File: config.mk
export PLATFORM = ihp-sg13g2
export DESIGN_NAME = hex_scan_display
export DESIGN_NICKNAME = d
export VERILOG_FILES = /design/src/rtl/hex_scan_display.sv
export SDC_FILE = /design/constraint.sdc
export NUM_CORES = 1
export LEC_CHECK = 0
export ABC_CLOCK_PERIOD_IN_PS = 1600
export BUFFER_PORTS_ARGS = -buffer_cell sg13g2_buf_2
export CAP_MARGIN = 20
export CORE_MARGIN = 20
export CORE_UTILIZATION = 49
export DETAILED_ROUTE_END_ITERATION = 10
export PLACE_DENSITY_LB_ADDON = 0.12
export SLEW_MARGIN = 20
export SYNTH_ARGS = -nofsm -noshare
export SYNTH_HDL_FRONTEND = slang
export SYNTH_SLANG_ARGS = --single-unit
File: constraint.sdc
create_clock -name clk -period 1.6 [get_ports clk]
set_input_delay 0.24 -clock clk [delete_from_list [all_inputs] [get_ports clk]]
set_output_delay 0.24 -clock clk [all_outputs]
set_load 0.1 [all_outputs]
File: src/rtl/hex_scan_display.sv
// +----------------------------------------------------------------------------+
// | Module   : hex_scan_display                                                |
// | Desc     : Time-multiplexed hex display driver. It latches a value and      |
// |            scans its digits over one shared 7-segment bus.                 |
// |            Optional leading-zero blanking: define HEX_SCAN_LZB_EN.          |
// | Revision : 1.0  initial release                                            |
// +----------------------------------------------------------------------------+
`default_nettype none

module hex_scan_display #(
    parameter int DIGITS         = 4,
    parameter int DIVIDER        = 50000,
    parameter int GUARD          = 1,
    parameter int SEG_ACTIVE_LOW = 1
) (
    input  logic                  clk,
    input  logic                  rst_n,
    input  logic [4*DIGITS-1:0]   value,
    input  logic                  load,
    input  logic [DIGITS-1:0]     dp_mask,
    output logic [6:0]            seg,
    output logic                  dp,
    output logic [DIGITS-1:0]     an,
    output logic                  frame
);

    localparam int                c_SLOT_W    = (DIVIDER > 1) ? $clog2(DIVIDER) : 1;
    localparam int                c_IDX_W     = (DIGITS > 1) ? $clog2(DIGITS) : 1;
    localparam logic [c_SLOT_W-1:0] c_SLOT_LAST = c_SLOT_W'(DIVIDER - 1);
    localparam logic [c_IDX_W-1:0]  c_IDX_LAST  = c_IDX_W'(DIGITS - 1);
    localparam logic              c_OFF       = (SEG_ACTIVE_LOW != 0);

    logic [4*DIGITS-1:0] r_value;
    logic [DIGITS-1:0]   r_dp_mask;
    logic [c_SLOT_W-1:0] r_slot;
    logic [c_IDX_W-1:0]  r_index;
    logic [6:0]          r_seg;
    logic                r_dp;
    logic [DIGITS-1:0]   r_an;
    logic                r_frame;

    logic [3:0]          w_nibs [DIGITS];
    logic [DIGITS-1:0]   w_blank;
    logic [3:0]          w_nib;
    logic [6:0]          w_pat;
    logic                w_guard;
    logic                w_slot_wrap;
    logic                w_idx_wrap;
    logic [DIGITS-1:0]   w_onehot;

    generate
        for (genvar k = 0; k < DIGITS; k++) begin : g_nib
            assign w_nibs[k] = r_value[4*k +: 4];
        end
    endgenerate

`ifdef HEX_SCAN_LZB_EN
    // A digit is blank when it and every more significant nibble are zero.
    generate
        for (genvar k = 0; k < DIGITS; k++) begin : g_blank
            if (k == 0) begin : g_lsd
                assign w_blank[k] = 1'b0;
            end else begin : g_upper
                assign w_blank[k] = ~|r_value[4*DIGITS-1:4*k];
            end
        end
    endgenerate
`else
    assign w_blank = '0;
`endif

    assign w_nib       = w_nibs[r_index];
    assign w_guard     = (int'(r_slot) < GUARD);
    assign w_slot_wrap = (r_slot == c_SLOT_LAST);
    assign w_idx_wrap  = w_slot_wrap && (r_index == c_IDX_LAST);
    assign w_onehot    = DIGITS'(1) << r_index;

    always_comb begin
        w_pat = 7'b0000000;
        case (w_nib)
            4'h0: w_pat = 7'b0111111;
            4'h1: w_pat = 7'b0000110;
            4'h2: w_pat = 7'b1011011;
            4'h3: w_pat = 7'b1001111;
            4'h4: w_pat = 7'b1100110;
            4'h5: w_pat = 7'b1101101;
            4'h6: w_pat = 7'b1111101;
            4'h7: w_pat = 7'b0000111;
            4'h8: w_pat = 7'b1111111;
            4'h9: w_pat = 7'b1101111;
            4'hA: w_pat = 7'b1110111;
            4'hB: w_pat = 7'b1111100;
            4'hC: w_pat = 7'b0111001;
            4'hD: w_pat = 7'b1011110;
            4'hE: w_pat = 7'b1111001;
            4'hF: w_pat = 7'b1110001;
            default: w_pat = 7'b0000000;
        endcase
    end

    always_ff @(posedge clk) begin
        if (!rst_n) begin
            r_value   <= '0;
            r_dp_mask <= '0;
        end else if (load) begin
            r_value   <= value;
            r_dp_mask <= dp_mask;
        end
    end

    always_ff @(posedge clk) begin
        if (!rst_n) begin
            r_slot  <= '0;
            r_index <= '0;
        end else begin
            r_slot <= w_slot_wrap ? '0 : r_slot + 1'b1;
            if (w_slot_wrap) begin
                r_index <= (r_index == c_IDX_LAST) ? '0 : r_index + 1'b1;
            end
        end
    end

    // Output stage reflects the counter/index state of the previous cycle.
    always_ff @(posedge clk) begin
        if (!rst_n) begin
            r_an    <= {DIGITS{c_OFF}};
            r_seg   <= {7{c_OFF}};
            r_dp    <= c_OFF;
            r_frame <= 1'b0;
        end else begin
            r_frame <= w_idx_wrap;
            if (w_guard) begin
                r_an  <= {DIGITS{c_OFF}};
                r_seg <= {7{c_OFF}};
                r_dp  <= c_OFF;
            end else begin
                r_an  <= w_onehot ^ {DIGITS{c_OFF}};
                r_seg <= (w_blank[r_index] ? 7'b0000000 : w_pat) ^ {7{c_OFF}};
                r_dp  <= r_dp_mask[r_index] ^ c_OFF;
            end
        end
    end

    assign seg   = r_seg;
    assign dp    = r_dp;
    assign an    = r_an;
    assign frame = r_frame;

endmodule

`default_nettype wire

==> Word level (Yosys, flattened, before mapping) <==
Memory sizes are Yosys's and may differ from the RTL's.
Index checks and enable logic that the tools add are counted.
{ "op_classes": {"addsub": 2, "n_mux": 9, "n_eq_ne": 2, "shift": 1, "n_reduce_logical": 3, "n_bitwise": 5, "order_cmp": 3} }
{ "op_table": {"columns": ["operator", "n"], "rows": [
  ["16-bit by 1-bit adder with 16-bit output, second input constant", 1],
  ["16-bit == test, second input constant", 1],
  ["16-bit by 1-bit < comparator with 1-bit output, second input constant", 1],
  ["4-bit binary-select mux with 2-bit select", 1],
  ["4-bit 2-to-1 mux", 2],
  ["7-bit 2-to-1 mux", 1],
  ["7-bit inverter", 1],
  ["1-bit binary-select mux with 2-bit select", 2],
  ["4-bit inverter", 1],
  ["2-bit OR reduction", 2],
  ["1-bit by 2-bit left shift with 4-bit output, first input constant", 1],
  ["3-bit >= comparator, second input constant", 1],
  ["2-bit by 3-bit < comparator with 1-bit output, second input constant", 1],
  ["2-bit inverter with 3-bit output", 1],
  ["2-bit by 1-bit adder with 2-bit output, second input constant", 1],
  ["2-bit == test, second input constant", 1],
  ["1-bit 2-to-1 mux", 2],
  ["2-bit 2-to-1 mux", 1],
  ["1-bit inverter", 2],
  ["1-bit logical AND", 1]
]} }
{ "word_totals": {"word_cells": 34, "out_inout_bits": 13, "memories": 1, "reg_bits": 51, "input_bits": 23, "romBits": 112} }
{ "mem_list": {"columns": ["name", "words", "width", "read_ports", "rd_clocked_by_memory_dff", "write_ports", "line", "text"], "rows": [
  ["(name not given)", 16, 7, 1, 0, 0, "80", "case (w_nib)"]
]} }

==> Longest topological paths before layout <==
Gate-level depths: netlist of run 1.
An unclocked memory read counts as a cell.
{ "depth": {"ltp_word": 7, "depth_mapped": 7, "ltp_nobuf": 5} }

==> Worst setup path before layout of run 1 <==
Ideal clock, no wire load.
{ "synth_path": {"kind": "register -> register", "from": "reg r_slot[1]", "to": "reg r_slot[14]", "t_arrival_ps": 912, "synth_period_minus_slack_ps": 1032, "path_stages_with_launch": 7, "setup_ps": 120, "path_buffers": 1, "setup_slack_ps": 568, "t_required_ps": 1480, "path_cell_list": "dfrbpq_1 > nand4_1 > buf_4 > nor3_2 > nand4_1 > xor2_1 > nor2_2"} }
{ "synth_via": {"elab_chain_len": 2, "elab_cells_between_ends": 3, "cone_classes": "add/sub (1); eq/ne (1); reduce/logical (1)"} }
{ "synth_rtl": {"columns": ["element", "line", "text"], "rows": [
  ["start, declared", "35", "logic [c_SLOT_W-1:0] r_slot;"],
  ["start signal, assigned", "116", "r_slot <= w_slot_wrap ? '0 : r_slot + 1'b1;"],
  ["parallel branches: the longest is 2 deep, another holds 16-bit by 1-bit adder with 16-bit output", null, null]
]} }
Several ways; the timed one is not identified.
A chain may end at the register's enable or synchronous reset.

==> Final worst setup path of run 1 <==
{ "layout_path": {"from": "reg r_index[0]", "to": "reg r_seg[0] (netlist: seg[0])"} }
{ "layout_via": {"elab_chain_len": 7, "elab_cells_between_ends": 9, "cone_classes": "mux (6); bitwise (2); memory (1)"} }
{ "layout_rtl": {"columns": ["element", "line", "text"], "rows": [
  ["start, declared", "36", "logic [c_IDX_W-1:0] r_index;"],
  ["start signal, assigned", "118", "r_index <= (r_index == c_IDX_LAST) ? '0 : r_index + 1'b1;"],
  ["2-bit inverter with 3-bit output (implied by the code)", "72", "assign w_nib = w_nibs[r_index];"],
  ["4-bit binary-select mux with 2-bit select", "72", null],
  ["4-bit 2-to-1 mux (implied by the code) (2 in a row)", "72", null],
  ["memory 16 x 7 bit", null, null],
  ["7-bit 2-to-1 mux (*)", "138", "r_seg <= (w_blank[r_index] ? 7'b0000000 : w_pat) ^ {7{c_OFF}};"],
  ["7-bit inverter (no source line) (*)", null, null],
  ["end signal, assigned", "127", "r_seg <= {7{c_OFF}};"],
  ["end signal, assigned", "134", "r_seg <= {7{c_OFF}};"],
  ["end signal, assigned", "138", null],
  ["end, declared", "37", "logic [6:0] r_seg;"]
]} }
Mark *: on every way between the ends. The rest lies on a longest branch, timed or not. The select of a mux whose other input is x is not followed.

==> summary.md, run 1 <==
| Metric | Value |
|---|---|
| Number of global-route vias before repair | `1744` |
| Grt ovf | `0` |
| First-pass GRT wire length | `10340 um` |
| Setup Fix Bufs, Post-CTS | `0` |
| Iter 0 DRT Violations | `70` |
| WS Path Type | `flop to flop` |
| Mean Syn Cell Area | `20.08 um^2` |
| CP Max Fanout | `8` |
| Gr usage total | `5.171%` |
| Max-slew violations | `0` |
| Startpoint class of the critical path | `flop` |
| Antenna Nets Post-Route | `0` |
| Maximum number of pins on one net before global-route repair | `9` |
| Outcome | `complete, no violations` |
| LEAKAGE | `233.4 nW` |
| Die width | `135.6 um` |
| DR vias/cell | `5.006` |
| Number of library cell types mapped by synthesis | `28` |
| CTS max path bufs | `2` |
| Worst Hold Class | `input pin to flop` |
| Worst-margin pin slew | `0.2896 ns` |
| Area Overhead vs Synth | `17.95%` |
| Top post-synthesis cells by area | `dfrbpq_1 (56%), mux2_1 (8.1%), and2_1 (5.3%)` |
| Max-fanout violation count | `0` |
| # Taps | `0` |
| Dpl cell area | `around 5100 um^2` |
| Fmax | `743.1 MHz` |
| RePlAce Congestion | `0.5084` |
| Initial antenna violation count | `0` |
| Layout cell share with drive strength beyond 1 | `15.43%` |
| Post-route setup slack | `0.2542 ns` |
| Sequential element share of the synthesized area | `55.79%` |
| CTS Sinks | `51` |
| Port Buffer Count | `35` |
| TNS Setup | `0 ns` |
| Via count | `1622` |
| Worst path required time | `1.69 ns` |
| Final Cycle Share | `between 80% and 90%` |
| # hold bufs at CTS | `0` |
| Synth area leader | `dfrbpq_1` |
| Fill count | `about 450` |
| Final Routed Wirelength | `roughly 6400 um` |
| Final net count | `344` |
| # rows | `24` |
| Final setup viols | `0` |
| Die ar. | `roughly 18000 um^2` |
| Critical Path End Type | `flop` |
| Minimum clock period | `1.346 ns` |
| Place WS | `0.2325 ns` |
| Post-synth top area share | `55.79%` |
| Synth warnings | `1` |
| Clk slew on worst S/H paths | `about 0.05 ns` |
| Clk Latency, worst-skew pair | `between 0.2 and 0.25 ns` |
| Clock Skews | `0.002852 ns` |
| Multi-input combinational cell area | `1814 um^2` |
| H-tree levels | `3` |
| Pwr Density | `471.1 nW/um^2` |
| Slew headroom | `between 80% and 90%` |
| DP HPWL | `5032 um` |
| Tot Pwr | `2.488 mW` |
| Post-CTS Resized | `0` |
| Hold Violations, Final | `0` |
| Avg WL per Cell | `between 15 and 20 um` |
| Clock buffer count from CTS | `9` |
| Max VDD drop | `3.157 mV` |
| Synth Instances | `223` |
| ANT cells | `0` |
| Register area | `2498 um^2` |
| Count of state elements after synthesis | `51` |
| Initial core utilization | `51.94%` |
| Die height | `135.6 um` |
| Top Ports | `36` |
| Root Buffer | `buf_4` |
| Drt drc | `0` |
| Core box area | `about 8600 um^2` |
| Number of iterations in the first detailed-routing pass | `4` |
| Worst Path Arrival | `between 1 and 1.5 ns` |
| Finished layout cell area | `5282 um^2` |
| CTS tree | `built` |
| RSZ-0062 raised after global routing | `false` |
| MaxCap Viol Count | `0` |
| Post-Syn Area | `4478 um^2` |
==> power by group <==
| part | internal [mW] | switching [mW] | total, mW |
|---|---|---|---|
| sequential | 1.75 | 0.0168 | 1.77 |
| clock | 0.217 | 0.264 | 0.481 |
| combinational | 0.0876 | 0.150 | 0.237 |
==> per-layer routing <==
| layer | routed length [um] | part of all wire, % | track usage [%] |
|---|---|---|---|
| Metal2 | 3336 | 52 | 12.60 |
| Metal3 | 3045 | 48 | 8.552 |
| Metal4 | 15 | 0.23 | 0 |
| Metal5 | 0 | 0 | 0 |
==> synthesized netlist by cell type, drive strengths merged <==
cell / number
a21oi: 2
and2: 26
and4: 1
buf: 11
dfrbpq: 51
inv: 5
mux2: 20
mux4: 5
nand2: 13
nand2b: 7
nand3: 8
nand4: 5
nor2: 24
nor2b: 6
nor3: 5
nor4: 4
o21ai: 8
or2: 2
or3: 2
tiehi: 1
xnor2: 8
xor2: 9
==> logic make-up after synthesis <==
logic type | after synthesis | share of synthesized area, %
xor gates and xnor gates | 17 | 5.511
DFF | 51 | 55.79
and+or+nand+nor | 103 | 20.62
muxes | 25 | 12.36
buffers and inverters | 16 | 3.525
other | 1 | 0.1621
AOI/OAI and AO/OA | 10 | 2.026
==> critical path, stage by stage, from the launching register on <==
cell and delay [ns]:
dfrbpq_1 0.37, mux4_1 0.33, buf_1 0.14, nor2b_1 0.12
o21ai_1 0.12, nand4_1 0.13
==> area by class of cell <==
| class | count | share of cell area (%) |
|---|---|---|
| repair buffers | 48 | 7.832 |
| inverters | 5 | 0.5153 |
| tie cells | 51 | 7.008 |
| multi-input cells | 155 | 34.35 |
| flip-flops and latches | 51 | 47.30 |
| clock inverters | 5 | 0.5153 |
| clock buffers | 9 | 2.473 |
==> metrics by stage <==
stage               instances  hold WS [ns]  utilization (%)
floorplan                 273        0.2918                -
global placement          310        0.3114            59.43
detailed placement        310        0.3154            59.43
CTS                       324        0.1873            61.26
global route              324        0.1816            61.26
finish                    324        0.1949            61.26
==> state kept, by name, summed over array words and instances (netlist names) <==
signal     cells
r_slot        16
frame          1
seg            7
r_value       16
dp             1
r_index        2
r_dp_mask      4
an             4
==> cell usage in the layout, fill, tap and decap left out, drive strengths merged, types with 6 or more instances in the layout <==
cell	synthesis	final
nand2	13	13
and2	26	26
tiehi	1	51
mux2	20	20
nor2b	6	6
xnor2	8	8
nand2b	7	7
nor2	24	24
o21ai	8	8
dfrbpq	51	51
xor2	9	9
buf	11	57
inv	5	10
nand3	8	8
==> final timing paths <==
check,from,endpoint,slack (ns),cells after the start
setup / recovery,r_index[0],seg[0],0.25,5
hold / removal,rst_n,r_slot[3],0.19,2
setup reg to reg,r_index[0],seg[0],0.25,5
hold reg to reg,r_slot[0],r_slot[0],0.33,1
No activity file was read; power rests on OpenSTA's default activity.
==> inputs of run 2 (changes only) <==
- ABC_CLOCK_PERIOD_IN_PS: 1600 -> 1380
- clock period: 1.6 -> 1.38 ns (I/O delays scaled with it)
==> summary.md, run 2 (synthesis gave the netlist of run 1 again) <==
| Metric | Value |
|---|---|
| Layout cell share with drive strength beyond 1 | `15.64% (+0.21 points)` |
| DP HPWL | `5000 um (-0.64%)` |
| Via count | `1607 (-0.92%)` |
| Reg-to-Reg End | `seg[5]` |
| Register-to-register setup slack | `0.14 ns (-0.12 ns)` |
| First-pass GRT wire length | `10340 um (unchanged)` |
| Worst-case reg-to-reg path depth | `5 (unchanged)` |
| MaxCap Viol Count | `0 (unchanged)` |
| Final setup viols | `0 (unchanged)` |
| Max-slew violations | `0 (unchanged)` |
| Clock buffer count from CTS | `9 (unchanged)` |
| Tot Pwr | `2.886 mW (+16%)` |
| Worst-margin pin slew | `0.2721 ns (-0.01751 ns)` |
| Grt ovf | `0 (unchanged)` |
| Top Ports | `36 (unchanged)` |
| Critical Path Slowest Stage Cell | `mux4_1` |
| Max VDD drop | `3.876 mV (+23%)` |
| Core box area | `8622 um^2 (unchanged)` |
| Fill count | `453 (+1.8%)` |
| CTS max path bufs | `2 (unchanged)` |
| Startpoint class of the critical path | `flop` |
| Number of iterations in the first detailed-routing pass | `4 (unchanged)` |
| LEAKAGE | `231.0 nW (-1.0%)` |
| CTS Sinks | `51 (unchanged)` |
| Finished Core Util | `61.62% (+0.36 points)` |
| Clock Skews | `0.005752 ns (+0.002900 ns)` |
| Max stage delay on crit path | `0.38 ns (about the same)` |
| Drt drc | `0 (unchanged)` |
| Worst Setup SP | `r_index[0]` |
| Hold slack final | `0.1781 ns (-0.01684 ns)` |
| H-tree levels | `3 (unchanged)` |
| Max-fanout violation count | `0 (unchanged)` |
| Dpl cells | `312 (+0.65%)` |
| Outcome | `complete, no violations` |
| CP Buf/Inv Count | `0 (-1)` |
| Dpl cell area | `5155 um^2 (+0.60%)` |
| Finished layout cell area | `5313 um^2 (+0.58%)` |
| RePlAce Congestion | `0.5069 (-0.30%)` |
| Slew headroom | `89.15% (+0.70 points)` |
| DR vias/cell | `4.929 (-1.5%)` |
| Die height | `135.6 um (unchanged)` |
| Worst r2r src | `r_index[0]` |
| Post-CTS Resized | `0 (unchanged)` |
| CTS tree | `built` |
| Die ar. | `18390 um^2 (unchanged)` |
| # hold bufs at CTS | `0 (unchanged)` |
| CP Max Fanout | `8 (unchanged)` |
| Fmax | `805.5 MHz (+8.4%)` |
| Post-route setup slack | `0.1386 ns (-0.1156 ns)` |
| RSZ-0062 raised after global routing | `false` |
| Worst Hold Class | `input pin to flop` |
| Port Buffer Count | `35 (unchanged)` |
| Iter 0 DRT Violations | `45 (-36%)` |
| Number of global-route vias before repair | `1775 (+1.8%)` |
| Setup Fix Bufs, Post-CTS | `0 (unchanged)` |
| Worst path required time | `1.48 ns (-0.21 ns)` |
| Critical Path End Type | `flop` |
| Crit path depth | `5 (unchanged)` |
| Gr usage total | `5.103% (-0.068 points)` |
| Final Cycle Share | `89.96% (+5.8 points)` |
| Final Routed Wirelength | `6293 um (-1.6%)` |
| Final net count | `346 (+0.58%)` |
| Place WS | `0.1508 ns (-0.08171 ns)` |
| Initial antenna violation count | `0 (unchanged)` |
| Root Buffer | `buf_4` |
| Die width | `135.6 um (unchanged)` |
| Worst setup path end | `seg[5]` |
| Worst Path Arrival | `1.34 ns (-0.09 ns)` |
| Clk slew on worst S/H paths | `0.05 ns (about the same)` |
| Non-filler instance count after layout | `326 (+0.62%)` |
| Antenna Nets Post-Route | `0 (unchanged)` |
| Clk Latency, worst-skew pair | `0.23 ns (about the same)` |
| # rows | `24 (unchanged)` |
| ANT cells | `0 (unchanged)` |
| Critical path, cell by cell | `mux4_1 -> nand2b_1 -> or2_1 -> nor2b_1 -> o21ai_1` |
| Maximum number of pins on one net before global-route repair | `9 (unchanged)` |
| Avg WL per Cell | `19.30 um (-2.2%)` |
| TNS Setup | `0 ns (unchanged)` |
| CP delay by family, top | `multiplexers` |
| Pwr Density | `543.3 nW/um^2 (+15%)` |
| Minimum clock period | `1.241 ns (-0.1044 ns)` |
| Most frequent cells in the layout | `dfrbpq_1 (51), tiehi (51), buf_2 (36), and2_1 (26), nor2_1 (22)` |
| Hold Violations, Final | `0 (unchanged)` |
| # Taps | `0 (unchanged)` |
| Initial core utilization | `51.94% (unchanged)` |
| Area Overhead vs Synth | `18.64%` |
| WS Path Type | `flop to flop` |
[run 2: cell types whose count changed in the layout (fill, tap and decap cells not counted)]
cell | previous run | this run
buf_1 | 12 | 13
buf_8 | 0 | 1
[run 2: area by class of cell]
class	instances	area [um^2]	share of cell area, %
flip-flops and latches	51	2498	47.03
multi-input cells	155	1814	34.15
repair buffers	50	444.5	8.367
tie cells	51	370.1	6.967
clock buffers	9	130.6	2.459
clock inverters	5	27.22	0.5123
inverters	5	27.22	0.5123
[run 2: power by group]
group | total [mW] | switching (mW) | internal, mW
clock network | 0.556 | 0.304 | 0.251
registers | 2.05 | 0.0193 | 2.03
logic | 0.278 | 0.174 | 0.104
total | 2.89 | 0.498 | 2.39
[run 2: worst min-delay path by stage]
stage               start          to  slack (ns)  cells past startpoint
4_1_cts             rst_n   r_slot[3]        0.17                      2
2_1_floorplan   r_slot[0]   r_slot[0]        0.29                      1
5_1_grt             rst_n   r_slot[3]        0.16                      2
3_3_place_gp    r_slot[5]   r_slot[5]        0.34                      2
6_report            rst_n   r_slot[3]        0.18                      2
3_5_place_dp   r_slot[10]  r_slot[10]        0.34                      2
[run 2: metal layers]
layer   global-route usage (%)  routed length, um
Metal4                       0                 13
Metal5                       0                  0
Metal3                   8.808               3053
Metal2                   11.95               3226
==> inputs of run 3 (changes only) <==
- ABC_AREA: default -> 1
==> summary.md, run 3 <==
| Metric | Value |
|---|---|
| Worst Path Arrival | `1.49 ns (+0.15 ns)` |
| Fill count | `459 (+1.3%)` |
| Count leader, synth | `dfrbpq_1` |
| Metal3 wire len | `3230 um (+5.8%)` |
| Antenna Nets Post-Route | `0 (unchanged)` |
| # hold bufs at CTS | `0 (unchanged)` |
| Final Cycle Share | `99.93% (+10 points)` |
| Hold slack final | `0.1368 ns (-0.04128 ns)` |
| DP HPWL | `5375 um (+7.5%)` |
| Top Ports | `36 (unchanged)` |
| Final net count | `422 (+22%)` |
| CP delay by family, top | `simple AND/OR/NAND/NOR gates` |
| Avg WL per Cell | `17.88 um (-7.4%)` |
| Maximum number of pins on one net before global-route repair | `9 (unchanged)` |
| Iter 0 DRT Violations | `110 (+140%)` |
| H-tree levels | `3 (unchanged)` |
| WS Path Type | `flop to flop` |
| Post-synth top area share | `58.13% (+2.3 points)` |
| Max stage delay on crit path | `0.20 ns (-0.18 ns)` |
| Critical Path End Type | `flop` |
| Synth Instances | `273 (+22%)` |
| Initial core utilization | `50.88% (-1.1 points)` |
| Switching Share | `17.89% (+0.64 points)` |
| Pwr Density | `528.9 nW/um^2 (-2.6%)` |
| Clk slew on worst S/H paths | `0.05 ns (about the same)` |
| Clock power frac | `19.6% (+0.3 points)` |
| Critical path, cell by cell | `nand2_2 -> nor3_2 -> nand4_1 -> buf_1 -> nor3_2 -> nand3_1 -> nor3_2 -> nand2_2 -> nand2b_2 -> nor2b_2` |
| Minimum clock period | `1.379 ns (+0.1376 ns)` |
| Port Buffer Count | `35 (unchanged)` |
| Fmax | `725.2 MHz (-10%)` |
| Worst-case reg-to-reg path depth | `10 (+5)` |
| Final setup viols | `0 (unchanged)` |
| Top cells by count, synth | `dfrbpq_1 (51), inv_1 (45), o21ai_1 (32)` |
| Max VDD drop | `4.528 mV (+17%)` |
| Non-filler instance count after layout | `402 (+23%)` |
| Hold path depth | `3 (+1)` |
| Via count | `2027 (+26%)` |
| Finished Core Util | `64.22% (+2.6 points)` |
| Outcome | `complete, no violations` |
| Worst path required time | `1.49 ns (about the same)` |
| Area Overhead vs Synth | `26.21%` |
| Die ar. | `17870 um^2 (-2.8%)` |
| Number of library cell types mapped by synthesis | `22 (-21%)` |
| Synth area leader | `dfrbpq_1` |
| Register area | `2500 um^2 (about the same)` |
| Worst Hold Class | `input pin to flop` |
| Most common cell after layout, fill and taps aside | `tiehi` |
| Crit path depth | `10 (+5)` |
| CTS tree | `built` |
| Max-slew violations | `0 (unchanged)` |
| CTS max path bufs | `2 (unchanged)` |
| DRT Metal2 WL | `3770 um (+17%)` |
| Clock Skews | `0.002781 ns (-0.002971 ns)` |
| Worst-margin pin slew | `0.2205 ns (-0.05158 ns)` |
| Layout cell share with drive strength beyond 1 | `16.17% (+0.52 points)` |
| Sequential element share of the synthesized area | `58.13% (+2.3 points)` |
| CP Max Fanout | `4 (-4)` |
| First-pass GRT wire length | `11220 um (+8.5%)` |
| Number of iterations in the first detailed-routing pass | `4 (unchanged)` |
| Synth warnings | `1 (unchanged)` |
| Core box area | `8448 um^2 (-2.0%)` |
| Multi-input combinational cell area | `1528 um^2 (-16%)` |
| Dpl cells | `366 (+17%)` |
| CP Buf/Inv Count | `1 (+1)` |
| CTS Sinks | `51 (unchanged)` |
| LEAKAGE | `208.5 nW (-9.7%)` |
| Hold Violations, Final | `0 (unchanged)` |
| Root Buffer | `buf_4` |
| Grt ovf | `0 (unchanged)` |
| Combinational power share | `9.0% (-0.6 points)` |
| Max-fanout violation count | `0 (unchanged)` |
| # Taps | `0 (unchanged)` |
| Net Sw Power | `513.4 uW (+3.1%)` |
| Gr usage total | `5.608% (+0.50 points)` |
| # rows | `24 (unchanged)` |
| RSZ-0062 raised after global routing | `true` |
| Critical Path Slowest Stage Cell | `dfrbpq_2` |
| Die width | `133.7 um (-1.4%)` |
| Clock buffer count from CTS | `9 (unchanged)` |
| Clk Latency, worst-skew pair | `0.23 ns (about the same)` |
| ANT cells | `0 (unchanged)` |
| Number of global-route vias before repair | `2017 (+14%)` |
| MaxCap Viol Count | `0 (unchanged)` |
| Mean Syn Cell Area | `15.74 um^2 (-22%)` |
| Startpoint class of the critical path | `flop` |
| DR vias/cell | `5.042 (+2.3%)` |
| Synth Flop Type | `dfrbpq_1` |
| Post-Syn Area | `4298 um^2 (-4.0%)` |
| Cell mode on critical path | `nor3_2` |
| Final Routed Wirelength | `7189 um (+14%)` |
| Die height | `133.7 um (-1.4%)` |
| Pint | `2.356 mW (-1.4%)` |
| Metal4 WL | `188 um (+1300%)` |
| Top post-synthesis cells by area | `dfrbpq_1 (58%), o21ai_1 (6.8%), a21oi_1 (5.7%)` |
| Slew headroom | `91.21% (+2.1 points)` |
| Most frequent cells in the layout | `tiehi (51), inv_1 (50), dfrbpq_1 (50), buf_1 (38), buf_2 (35)` |
| Count of state elements after synthesis | `51 (unchanged)` |
| Drt drc | `0 (unchanged)` |
| Initial antenna violation count | `0 (unchanged)` |
| Reg power frac | `71.5% (+0.4 points)` |
| RePlAce Congestion | `0.5007 (-1.2%)` |
## run 3: cell types whose count changed after synthesis, sizes merged, moves of 6 or more
cell / previous run / this run
o21ai: 8 / 32
mux2: 20 / 0
nand2: 13 / 32
a21oi: 2 / 27
xor2: 9 / 0
nand2b: 7 / 1
and2: 26 / 1
xnor2: 8 / 0
nor3: 5 / 20
inv: 5 / 46
a22oi: 0 / 6
## run 3: path summary, 6_finish.rpt
path	from	endpoint	slack [ns]
setup / recovery	r_slot[0]	r_slot[15]	0.001
hold / removal	value[11]	r_value[11]	0.14
setup reg to reg	r_slot[0]	r_slot[15]	0.001
hold reg to reg	r_value[4]	r_value[4]	0.31
## run 3: worst min-delay path: stages
cell,delay (ns)
buf_2,0.06
inv_1,0.03
a21oi_1,0.04
## run 3: power by group through the flow
stage / logic, mW / clock network, mW / registers (mW)
2_1_floorplan: 0.103 / 0 / 2.15
3_3_place_gp: 0.248 / 0 / 2.08
3_5_place_dp: 0.250 / 0 / 2.08
4_1_cts: 0.251 / 0.588 / 2.05
5_1_grt: 0.283 / 0.641 / 2.05
6_report: 0.257 / 0.561 / 2.05
## run 3: cells by family (layout without fill, tap and decap cells)
group           count (synthesis)  count (layout)  synth area share [%]
compound gates                 65              65                 13.97
buf+inv                        55             134                 7.387
flops                          51              51                 58.13
other cells                     1              51                0.1689
simple gates                  101             101                 20.35
## run 3: area by class of cell
cell class | instances | share of cell area [%]
Sequential cell | 51 | 46.09
Clock inverter | 5 | 0.5017
Tie cell | 51 | 6.823
Inverter | 46 | 4.649
Clock buffer | 9 | 2.408
Multi-Input combinational cell | 166 | 28.16
Timing Repair Buffer | 74 | 11.37
## run 3: timing repair
action	in CTS	in global routing
setup endpoints to repair	1	17
gates resized for setup	2	9
setup buffers	0	22
pin swaps	0	12
hold endpoints to repair	0	0
## run 3: metal layers
layer | vias to the layer above | share of wire (%) | track usage (%)
Metal1 | 1142 | - | -
Metal2 | 857 | 52 | 13.64
Metal4 | 0 | 2.6 | 0
Metal3 | 28 | 45 | 9.327
Metal5 | - | 0 | 0
## run 3: stage by stage
step                area (um^2)  power [mW]  worst slack (ns)  setup TNS [ns]
floorplan                  4661       2.254            0.1143               0
global placement           5053       2.323           0.01149               0
detailed placement         5053       2.326          0.004024               0
CTS                        5218       2.888           0.04946               0
global route               5425       2.975           -0.1058         -0.8735
finish                     5425       2.869          0.001003               0
